[src/rtl/fault_inject_sequencer.sv]
// -----------------------------------------------------------------------------
// fault_inject_sequencer
//
// Read-modify-write controller that corrupts every codeword stored in one
// codeword RAM before the decode pass. For each address 0..DEPTH-1 it reads
// the word and scans the valid codeword bits of the selected algorithm, one
// bit per cycle. A bit is flipped whenever the low half of a 32-bit Galois
// LFSR falls below a threshold derived from the BER level. The word is then
// written back.
//
// Ports
//   clk          : system clock, rising edge
//   rst          : asynchronous active-high reset
//   start        : single-cycle pass request, honoured only in IDLE
//   alg_sel[1:0] : 0 = C-RNNS (61 bits), 1 = 3NRM (48), 2 = 2NRM (41), 3 = RS (48)
//   ber_lvl[3:0] : BER percent 0..10, larger values are clamped to 10
//   ram_addr     : RAM address (registered)
//   ram_rd_en    : RAM read strobe, data returns one cycle later on ram_dout
//   ram_dout     : RAM read data
//   ram_we       : RAM write strobe
//   ram_din      : RAM write-back data
//   busy         : high in every state except IDLE and DONE
//   done         : one-cycle pulse when the pass completes
//   inject_count : saturating number of bits flipped in the current/last pass
// -----------------------------------------------------------------------------
module fault_inject_sequencer #(
  parameter int          DEPTH     = 10000,
  parameter int          ADDR_W    = 14,
  parameter int          DATA_W    = 64,
  parameter logic [31:0] LFSR_SEED = 32'hACE1_2345
) (
  input  logic              clk,
  input  logic              rst,
  input  logic              start,
  input  logic [1:0]        alg_sel,
  input  logic [3:0]        ber_lvl,
  output logic [ADDR_W-1:0] ram_addr,
  output logic              ram_rd_en,
  input  logic [DATA_W-1:0] ram_dout,
  output logic              ram_we,
  output logic [DATA_W-1:0] ram_din,
  output logic              busy,
  output logic              done,
  output logic [31:0]       inject_count
);

  typedef enum logic [2:0] {
    S_IDLE,
    S_RD,
    S_WAIT,
    S_SCAN,
    S_WR,
    S_DONE
  } state_t;

  localparam logic [31:0]       LFSR_POLY = 32'h8020_0003;
  localparam logic [ADDR_W-1:0] LAST_ADDR = ADDR_W'(DEPTH - 1);

  state_t              state;
  logic [ADDR_W-1:0]   addr;
  logic [31:0]         lfsr;
  logic [15:0]         thr;
  logic [5:0]          last_idx;   // valid width minus one for the latched algorithm
  logic [5:0]          idx;
  logic [DATA_W-1:0]   word;

  logic                hit;
  logic [DATA_W-1:0]   flip_mask;
  logic [DATA_W-1:0]   scan_word;
  logic [31:0]         lfsr_next;
  logic [3:0]          ber_clamped;
  logic [5:0]          sel_last_idx;

  // NOTE: every variable assigned here gets a default first, so no path
  // leaves it unassigned and no latch is inferred.
  always_comb begin
    hit          = (lfsr[15:0] < thr);
    flip_mask    = '0;
    if (hit) flip_mask[idx] = 1'b1;
    scan_word    = word ^ flip_mask;
    lfsr_next    = {1'b0, lfsr[31:1]} ^ (lfsr[0] ? LFSR_POLY : 32'h0);
    ber_clamped  = (ber_lvl > 4'd10) ? 4'd10 : ber_lvl;
    sel_last_idx = 6'd47;
    case (alg_sel)
      2'd0:    sel_last_idx = 6'd60;
      2'd1:    sel_last_idx = 6'd47;
      2'd2:    sel_last_idx = 6'd40;
      default: sel_last_idx = 6'd47;
    endcase
  end

  // Outputs are registered: each transition also sets the outputs that belong
  // to the state being entered, so they are valid for that whole cycle.
  // NOTE: sequential state uses non-blocking assignments only, so every
  // register samples the pre-edge values regardless of statement order.
  always_ff @(posedge clk or posedge rst) begin
    if (rst) begin
      state        <= S_IDLE;
      addr         <= '0;
      lfsr         <= LFSR_SEED;
      thr          <= '0;
      last_idx     <= '0;
      idx          <= '0;
      word         <= '0;
      ram_addr     <= '0;
      ram_rd_en    <= 1'b0;
      ram_we       <= 1'b0;
      ram_din      <= '0;
      busy         <= 1'b0;
      done         <= 1'b0;
      inject_count <= '0;
    end else begin
      case (state)
        S_IDLE: begin
          if (start) begin
            state        <= S_RD;
            addr         <= '0;
            lfsr         <= LFSR_SEED;
            thr          <= 16'(ber_clamped) * 16'd655;
            last_idx     <= sel_last_idx;
            inject_count <= '0;
            ram_addr     <= '0;
            ram_rd_en    <= 1'b1;
            busy         <= 1'b1;
          end
        end

        S_RD: begin
          ram_rd_en <= 1'b0;
          state     <= S_WAIT;
        end

        S_WAIT: begin
          word  <= ram_dout;
          idx   <= '0;
          state <= S_SCAN;
        end

        S_SCAN: begin
          word <= scan_word;
          lfsr <= lfsr_next;
          idx  <= idx + 6'd1;
          if (hit && (inject_count != 32'hFFFF_FFFF)) begin
            inject_count <= inject_count + 32'd1;
          end
          if (idx == last_idx) begin
            // The write data must include the flip decided in this last
            // scan cycle, hence scan_word rather than word.
            state    <= S_WR;
            ram_addr <= addr;
            ram_din  <= scan_word;
            ram_we   <= 1'b1;
          end
        end

        S_WR: begin
          ram_we <= 1'b0;
          if (addr == LAST_ADDR) begin
            state <= S_DONE;
            busy  <= 1'b0;
            done  <= 1'b1;
          end else begin
            addr      <= addr + 1'b1;
            ram_addr  <= addr + 1'b1;
            ram_rd_en <= 1'b1;
            state     <= S_RD;
          end
        end

        S_DONE: begin
          done  <= 1'b0;
          state <= S_IDLE;
        end

        default: begin
          state     <= S_IDLE;
          ram_rd_en <= 1'b0;
          ram_we    <= 1'b0;
          busy      <= 1'b0;
          done      <= 1'b0;
        end
      endcase
    end
  end

endmodule

[config.mk]
export PLATFORM = asap7
export DESIGN_NAME = fault_inject_sequencer
export DESIGN_NICKNAME = d
export VERILOG_FILES = /design/src/rtl/fault_inject_sequencer.sv
export SDC_FILE = /design/constraint.sdc
export NUM_CORES = 1
export LEC_CHECK = 0
export ABC_AREA = 0
export BUFFER_PORTS_ARGS = -buffer_cell BUFx2_ASAP7_75t_R
export CORE_MARGIN = 2.5
export CORE_UTILIZATION = 30
export CORNER = TC
export DETAILED_ROUTE_END_ITERATION = 16
export HOLD_SLACK_MARGIN = 12.0
export PLACE_DENSITY = 0.46
export SYNTH_ARGS = -nofsm -noshare
export SYNTH_HDL_FRONTEND = slang
export SYNTH_SLANG_ARGS = --single-unit
export TNS_END_PERCENT = 100
[constraint.sdc]
# times in ps, capacitances in fF
create_clock -name clk -period 960 [get_ports clk]
set_input_delay 48 -clock clk [delete_from_list [all_inputs] [get_ports clk]]
set_output_delay 48 -clock clk [all_outputs]
set_load 2 [all_outputs]
Word-level counts from Yosys, hierarchy flattened:

Cells that the tools add are included.

* add/sub/neg operators: 3
* multiply operators: 1
* order comparisons: 4
* equality and inequality tests: 14
* muxes and demuxes: 31
* bitwise operators: 6
* reductions and logical operators: 23

Operators by type and width (count)
* $mux 32: 4
* $pmux 32 s2: 2
* $pmux 64 s2: 1
* $mux 64: 1
* $xor 64x64->64: 1
* $mux 14: 3
* $pmux 14 s3: 1
* $add 32x1->32 const B: 1
* $ne 32x32->1 const B: 1
* $xor 31x32->32: 1
* $pmux 14 s2: 1
* $lt 16x14->1: 1
* $pmux 3 s5: 1
* $add 14x1->14 const B: 1
* $eq 14x14->1 const B: 1
* $mul 4x10->14 const B: 1
* $pmux 6 s2: 1
* $reduce_and 2->1: 6
* $reduce_and 3->1: 4
* $reduce_or 4->1: 3
* $ne 2x2->1 const B: 5
* $pmux 5 s2: 1
* $mux 3: 3
* $lt 6x7->1 const B: 1
* 21 further kinds: 36

* flip-flop bits (word level): 253
* output and inout port bits: 114
* logic and storage cells: 96

Longest topological paths before layout:

Gate-level depths: netlist of the first run.

* depth after elaboration: 7
* gate-level depth with buffers: 11

Least setup slack after synthesis of the first run:

Ideal clock, no wire load.

* path kind: register -> register
* start: reg inject_count[0]
* end: reg inject_count[11]
* setup time: 21.1 ps
* arrival time: 433.3 ps
* setup slack: 505.6 ps
* cell stages (with the launch flop): 12
* cells stage by stage: DFFASRHQNx1 OR4x1 BUFx3 OR4x1 OR4x1 OR4x1 OA21x2 BUFx6f AOI21x1 BUFx6f AO21x1 AO32x2

* longest elaborated chain between the ends: 4

RTL lines
* start, declared: line 44 `output logic [31:0] inject_count`
* start signal, assigned: line 144 `inject_count <= inject_count + 32'd1;`
* branches (longest 4 deep; another with $add 32x1->32)

Several ways; the timed one is not identified. The select of a mux whose other input is x is not followed.
A chain may end at the register's enable or synchronous reset.

Worst setup path in the final report of the first run:

* start: reg idx[5]
* end: reg ram_din[29]

* longest elaborated chain between the ends: 6

RTL lines
* start, declared: line 64 `logic [5:0] idx;`
* start signal, assigned: line 142 `idx <= idx + 6'd1;`
* $lt 6x7->1 (implied by the code) or $ge 6x1->1 (tied branches): line 79 `if (hit) flip_mask[idx] = 1'b1;`
* $logic_and 1x1->1 (implied by the code): line 79
* $mux 1 (implied by the code): line 79
* $demux 1 s6: line 79
* $mux 64: line 79
* $xor 64x64->64: line 80 `scan_word = word ^ flip_mask;`
* end signal, assigned: line 151 `ram_din <= scan_word;`
* end, declared: line 41 `output logic [DATA_W-1:0] ram_din,`

Parallel ways exist; a longest one is shown, timed or not.

==> results of run 1 <==
[path summary, 6_finish.rpt]
kind | from | endpoint | cells after the start
worst max-delay path | idx[5] | ram_din[29] | 7
worst min-delay path | ram_dout[53] | word[53] | 4
worst max register to register | idx[5] | ram_din[29] | 7
worst min register to register | lfsr[26] | lfsr[25] | 1
max in group asynchronous | rst | word[28] | 6
min in group asynchronous | rst | inject_count[17] | 5
[sequential cells by signal (all words and copies together), names as in the netlist]
name and count:
thr 13, done 1, state 3, busy 1, last_idx 4, ram_addr 14, ram_rd_en 1, ram_din 64
idx 6, addr 14, inject_count 32, ram_we 1, lfsr 32, word 64
[worst max-delay path: stages, from the launching register on]
cell and delay (ps):
DFFASRHQNx1 111, INVx1 60, OA21x2 36, OR4x1 74, NOR2x1 115, BUFx3 71
NAND2x1 31, OA21x2 26
[final cells by class]
cell class	instances	area, um2	area share (%)
clock inverters	6	0.539	0.213
tie cells	250	10.9	4.32
multi-input cells	984	100	39.5
inverters	196	8.70	3.44
well taps	243	7.09	2.80
clock buffers	25	6.53	2.58
flip-flops and latches	250	94.8	37.5
repair buffers	330	24.4	9.64
[cells in the mapped netlist (15+ instances only)]
cell type	count	area (um2)
OR2x2	22	1.92
AND5x1	29	3.38
OR4x1	51	5.21
OR5x1	16	1.87
AND3x1	71	6.21
BUFx2	106	7.73
NOR2x1	26	2.27
OA211x2	60	7.00
OR3x1	116	10.1
INVx1	196	8.57
AO22x1	29	3.81
XNOR2x2	16	2.57
DFFASRHQNx1	250	94.8
NAND2x1	139	12.2
OA21x2	119	12.1
AO21x1	123	10.8
OAI21x1	43	5.02
AO32x1	15	1.75
AOI21x1	21	2.45
AND2x2	26	2.27
[report_power, final]
group	switching [mW]	leakage, nW	internal [mW]
logic	0.239	135	0.203
registers	0.0953	40.7	0.354
clock network	0.121	10.7	0.145
[cells by family (layout without fill, tap and decap cells)]
| group | count (synthesis) | count (layout) | synth area share (%) |
|---|---|---|---|
| and+or+nand+nor | 507 | 507 | 22.1 |
| AOI/OAI and AO/OA | 452 | 452 | 23.2 |
| buffers and inverters | 310 | 557 | 8.08 |
| DFF | 250 | 250 | 44.7 |
| xor gates and xnor gates | 23 | 23 | 1.74 |
| adders and majority gates | 2 | 2 | 0.124 |
| other | 1 | 250 | 0.0206 |
[metal layers]
| metal | up-vias | track usage [%] | share of wire, % |
|---|---|---|---|
| M1 | 6123 | - | - |
| M2 | 9838 | 16.8 | 40 |
| M3 | 890 | 14.7 | 48 |
| M4 | 160 | 2.19 | 8.2 |
| M5 | 0 | 1.69 | 3.8 |
| M6 | 0 | 0 | 0 |
| M7 | - | 0 | 0 |
[what timing repair did]
item                                   in CTS  in global routing
endpoints found under the hold margin     157                 11
hold buffers                              127                  2
setup endpoints to repair                   0                  0
==> results.ini, run 1 <==
[outcome]
status = completed

[final_layout]
stdcell_area_um2 = 253
area_growth_pct = 19.4
post-route-util_pct = 36.4
antennaDiodeCount = 0
fillerInstances = 3575
final_cell_mix = BUFx2, DFFASRHQNx1, TIEHIx1
final_common_cell = BUFx2
stdcell_count = 2284
nNetsFinal = 2103
drive_gt1_share_pct = 30.5

[floorplanning]
coreArea_um2 = 694
dieArea_um2 = 997
num_rows = 97
io_pins = 187
dieWidth_um = 31.6
die_y_um = 31.6
initial_utilization_pct = 30.5

[worst_hold_path]
min-delay-path-class = in2reg

[place]
hpwlAfterDp_um = 4290
port_buffers = 186
dp_cells = 2124
post-place-ws_ps = 392
placed_cell_area_um2 = 236
gp_congestion = 0.554

[routing]
wl_um = 6320
route.detailed.drc = 0
vias = 17000
first_pass_iters = 4
drtIter0Drc = 329
wl_m2_um = 2510
m4WireLength_um = 519
vias_per_cell = 7.45
dr_wl_m3_um = 3040
wl_per_cell_um = 2.77
ant_nets = 0

[sta]
finalMaxSlewViolations = 0
max-slew-margin-rel_pct = 10.1
timing.fmax_ghz = 1.71
min_period_ps = 585
hold_viol = 0
fin_setup_tns_ps = 0
holdWs_ps = 16.9
fin_crit_sh_pct = 60.9
clock_skew_ps = 8.07
fin_ws_ps = 375
tightest_slew_ps = 288
grt_setup_unrepaired = no
finalSetupViolations = 0

[synthesis]
async_flop_share_pct = 100
ys_seq_area_share_pct = 44.7
syn_inst = 1545
syn_area_um2 = 212
yosys_register_bits = 250
avgSynthCellArea_um2 = 0.137
yosys_warnings = 1
synth_ff_type = DFFASRHQNx1
ys_types = 38

[job]
max_cap_viol_count = 0

[power_and_ir_drop]
powerDensity_nw_per_um2 = 4570
total_power_mw = 1.16
leakage_nw = 186
peakVddDrop_mv = 1.97

[clock_network]
h-tree-depth = 1
cts_tree = done
cts_root_buf = BUFx8
clk_pin_slew_worst_paths_ps = 17
clock_sink_count = 250
postCtsSetupRepairBufs = 0
clock_path_buffers = 3
clk_latency_ps = 88
cts_resized = 0
cts_buffers = 18

[worst_setup_path]
required_ps = 1029
cp_max_fo = 41
crit_path_start_kind = flip-flop
path_class = reg2reg
crit_arrival_ps = 654
end_kind = flip-flop
reg2reg_slack_ps = 375

[grt]
overflow = 0
grt_use_total_pct = 7.27
grt_max_degree = 102
grt_pass1_wl_um = 9200
grt_pass1_vias = 14900

(Power assumes the default switching activity.)
==> run 2: changes to the inputs <==
--- a/config.mk
+++ b/config.mk
@@ -5,14 +5,14 @@
 export SDC_FILE = /design/constraint.sdc
 export NUM_CORES = 1
 export LEC_CHECK = 0
-export ABC_AREA = 0
+export ABC_AREA = 1
 export BUFFER_PORTS_ARGS = -buffer_cell BUFx2_ASAP7_75t_R
 export CORE_MARGIN = 2.5
 export CORE_UTILIZATION = 30
 export CORNER = TC
 export DETAILED_ROUTE_END_ITERATION = 16
 export HOLD_SLACK_MARGIN = 12.0
-export PLACE_DENSITY = 0.46
+export PLACE_DENSITY = 0.44
 export SYNTH_ARGS = -nofsm -noshare
 export SYNTH_HDL_FRONTEND = slang
 export SYNTH_SLANG_ARGS = --single-unit
==> constraint.sdc (replaced) <==
# times in ps, capacitances in fF
create_clock -name clk -period 573 [get_ports clk]
set_input_delay 28.65 -clock clk [delete_from_list [all_inputs] [get_ports clk]]
set_output_delay 28.65 -clock clk [all_outputs]
set_load 2 [all_outputs]
==> results.ini, run 2 <==
[synthesis]
synth_most_common_cell = INVx1
yosysTopAreaCellShare_pct = 42.2  ; -2.6 points
syn_inst = 1673  ; +8.3%
avgSynthCellArea_um2 = 0.134  ; -2.0%
async_flop_share_pct = 100  ; unchanged
ys_types = 36  ; -5.3%
ys_seq_area_share_pct = 42.2  ; -2.6 points
synth_area_leaders = DFFASRHQNx1, AOI21x1, NOR2x1
synth_ff_type = DFFASRHQNx1
syn_area_um2 = 225  ; +6.1%
yosys_warnings = 1  ; unchanged
yosysTopAreaCell = DFFASRHQNx1
yosys_register_bits = 250  ; unchanged
netlist_top_cells_count = INVx1, DFFASRHQNx1, NOR2x1

[sta]
fin_crit_sh_pct = 80.8  ; +20 points
finalMaxSlewViolations = 0  ; unchanged
fin_ws_ps = 110  ; -265 ps
tightest_slew_ps = 247  ; -40.9 ps
clock_skew_ps = 8.65  ; +0.582 ps
max-slew-margin-rel_pct = 22.9  ; +13 points
finalSetupViolations = 0  ; unchanged
hold_viol = 0  ; unchanged
grt_setup_unrepaired = no
min_period_ps = 463  ; -122 ps
holdWs_ps = 19.7  ; +2.84 ps
timing.fmax_ghz = 2.16  ; +26%
fin_setup_tns_ps = 0  ; unchanged

[worst_setup_path]
path_class = reg2reg
worstRegToRegCells = 6  ; -1
worst-path-stages = 6  ; -1
crit-reg2reg-launch = state[0]
crit_arrival_ps = 533  ; -122 ps
crit_chain = BUFx3, AND2x2, AND3x1, NOR2x1, INVx1, AO21x1
max_stage_delay_ps = 91  ; -24 ps
required_ps = 643  ; -387 ps
end_kind = flip-flop
path_buf_inv = 2  ; unchanged
crit_path_start_kind = flip-flop
critPathSlowestCell = NOR2x1
cp_max_fo = 34  ; -17%
crit_start = state[0]
cpLargestDelayFamily = simple AND/OR/NAND/NOR gates

[final_layout]
stdcell_count = 2546  ; +11%
drive_gt1_share_pct = 27.1  ; -3.4 points
nNetsFinal = 2357  ; +12%
post-route-util_pct = 37.4  ; +0.96 points
area_growth_pct = 22.7
largest_registers = ram_din (64), word (64)
antennaDiodeCount = 0  ; unchanged
final_common_cell = BUFx2
final_cell_mix = BUFx2, INVx1, DFFASRHQNx1, TIEHIx1, NOR2x1

[clock_network]
h-tree-depth = 1  ; unchanged
postCtsSetupRepairBufs = 0  ; unchanged
clock_sink_count = 250  ; unchanged
cts_buffers = 18  ; unchanged
cts_tree = done
clk_latency_ps = 89  ; about the same
cts_root_buf = BUFx8
clk_pin_slew_worst_paths_ps = 15  ; -2 ps
clock_path_buffers = 3  ; unchanged

[routing]
drtIter0Drc = 262  ; -20%
route.detailed.drc = 0  ; unchanged
first_pass_iters = 3  ; -1
vias_per_cell = 6.31  ; -15%
vias = 16100  ; -5.5%
wl_um = 5710  ; -9.6%
ant_nets = 0  ; unchanged
wl_per_cell_um = 2.24  ; -19%

[floorplanning]
dieArea_um2 = 1050  ; +5.1%
dieWidth_um = 32.4  ; +2.5%
coreArea_um2 = 738  ; +6.2%
initial_utilization_pct = 30.5  ; -0.044 points
die_y_um = 32.4  ; +2.5%
num_rows = 100  ; +3.1%
io_pins = 187  ; unchanged

[grt]
grt_max_degree = 85  ; -17%
use_m4_pct = 1.70  ; -0.49 points
grt_util_m3_pct = 13.4  ; -1.3 points
overflow = 0  ; unchanged
grt_pass1_vias = 15300  ; +2.4%
gr-max-usage-layer = M2
grt_use_m2_pct = 14.9  ; -1.9 points
grt_pass1_wl_um = 8690  ; -5.5%
grt_use_total_pct = 6.45  ; -0.82 points

[place]
port_buffers = 186  ; unchanged
post-place-ws_ps = 105  ; -287 ps
gp_congestion = 0.536  ; -3.2%
hpwlAfterDp_um = 3920  ; -8.7%
dp_cells = 2291  ; +7.9%

[worst_hold_path]
min_path_cells = 6  ; +2
min-delay-path-class = in2reg
hold_path_startpoint = alg_sel[1]

[power_and_ir_drop]
peakVddDrop_mv = 3.90  ; +98%
leakage_nw = 197  ; +5.7%
powerDensity_nw_per_um2 = 9270  ; +100%

[job]
max_cap_viol_count = 0  ; unchanged

[outcome]
status = completed

-- run 2: cell count changes in the layout (fill, tap and decap cells not counted), moves of 46 or more --
| cell | delta |
|---|---|
| AOI21x1 | +140 |
| OAI21x1 | +74 |
| AO21x1 | -78 |
| OA21x2 | -106 |
| OR3x1 | -102 |
| NAND2x1 | +51 |
| OR4x1 | -46 |
| BUFx2 | +93 |
| NOR2x1 | +165 |
| XOR2x2 | +78 |
| OA211x2 | -58 |
| INVx1 | +93 |
-- run 2: cell families (layout without fill, tap and decap cells) --
group | after synthesis | after routing | share of synthesized area (%)
xor+xnor | 91 | 91 | 6.49
simple gates | 561 | 561 | 22.6
other cells | 1 | 250 | 0.0195
buf+inv | 380 | 753 | 8.72
flops | 250 | 250 | 42.2
compound gates | 390 | 390 | 20.0
-- run 2: cell type report --
cell class	count	area, um2
Clock buffer	24	6.46
Tap cell	251	7.32
Tie cell	250	10.9
Inverter	294	13.1
Timing Repair Buffer	428	32.0
Clock inverter	7	0.787
Multi-Input combinational cell	1042	110
Sequential cell	250	94.8
Fill cell	3831	462
-- run 2: final timing paths --
kind | end | slack [ps]
min in group asynchronous | lfsr[2] | 28
min reg2reg | lfsr[27] | 51
min | last_idx[4] | 20
max reg2reg | ram_rd_en | 110
max in group asynchronous | ram_din[46] | 407
max | ram_rd_en | 110
-- run 2: metal layers --
metal	wire, um	vias to the layer above
M6	0	0
M7	0	-
M3	2770	532
M5	189	0
M2	2360	9184
M1	-	6228
M4	393	132
-- run 2: worst register-to-register path, stage delays in order (launching register included) --
cell and delay (ps):
DFFASRHQNx1 66, BUFx3 57, AND2x2 42, AND3x1 86, NOR2x1 92, INVx1 72, AO21x1 30
-- run 2: timing repair --
item	4_1_cts	5_1_grt
endpoints found under the setup margin	0	0
endpoints found under the hold margin	178	0
hold buffers	224	0
-- run 2: report_power, final --
group | total [mW] | internal [mW] | switching [mW] | leakage (nW)
registers | 0.766 | 0.644 | 0.122 | 39.3
clock network | 0.444 | 0.241 | 0.203 | 10.6
logic | 1.35 | 0.514 | 0.833 | 147
-- run 2: metrics by stage --
step / total power, mW / instance area (um2)
after floorplan: 1.91 / 236
after global placement: 2.07 / 252
after detailed placement: 2.08 / 252
after CTS: 2.59 / 276
after global routing: 2.68 / 276
final: 2.56 / 276
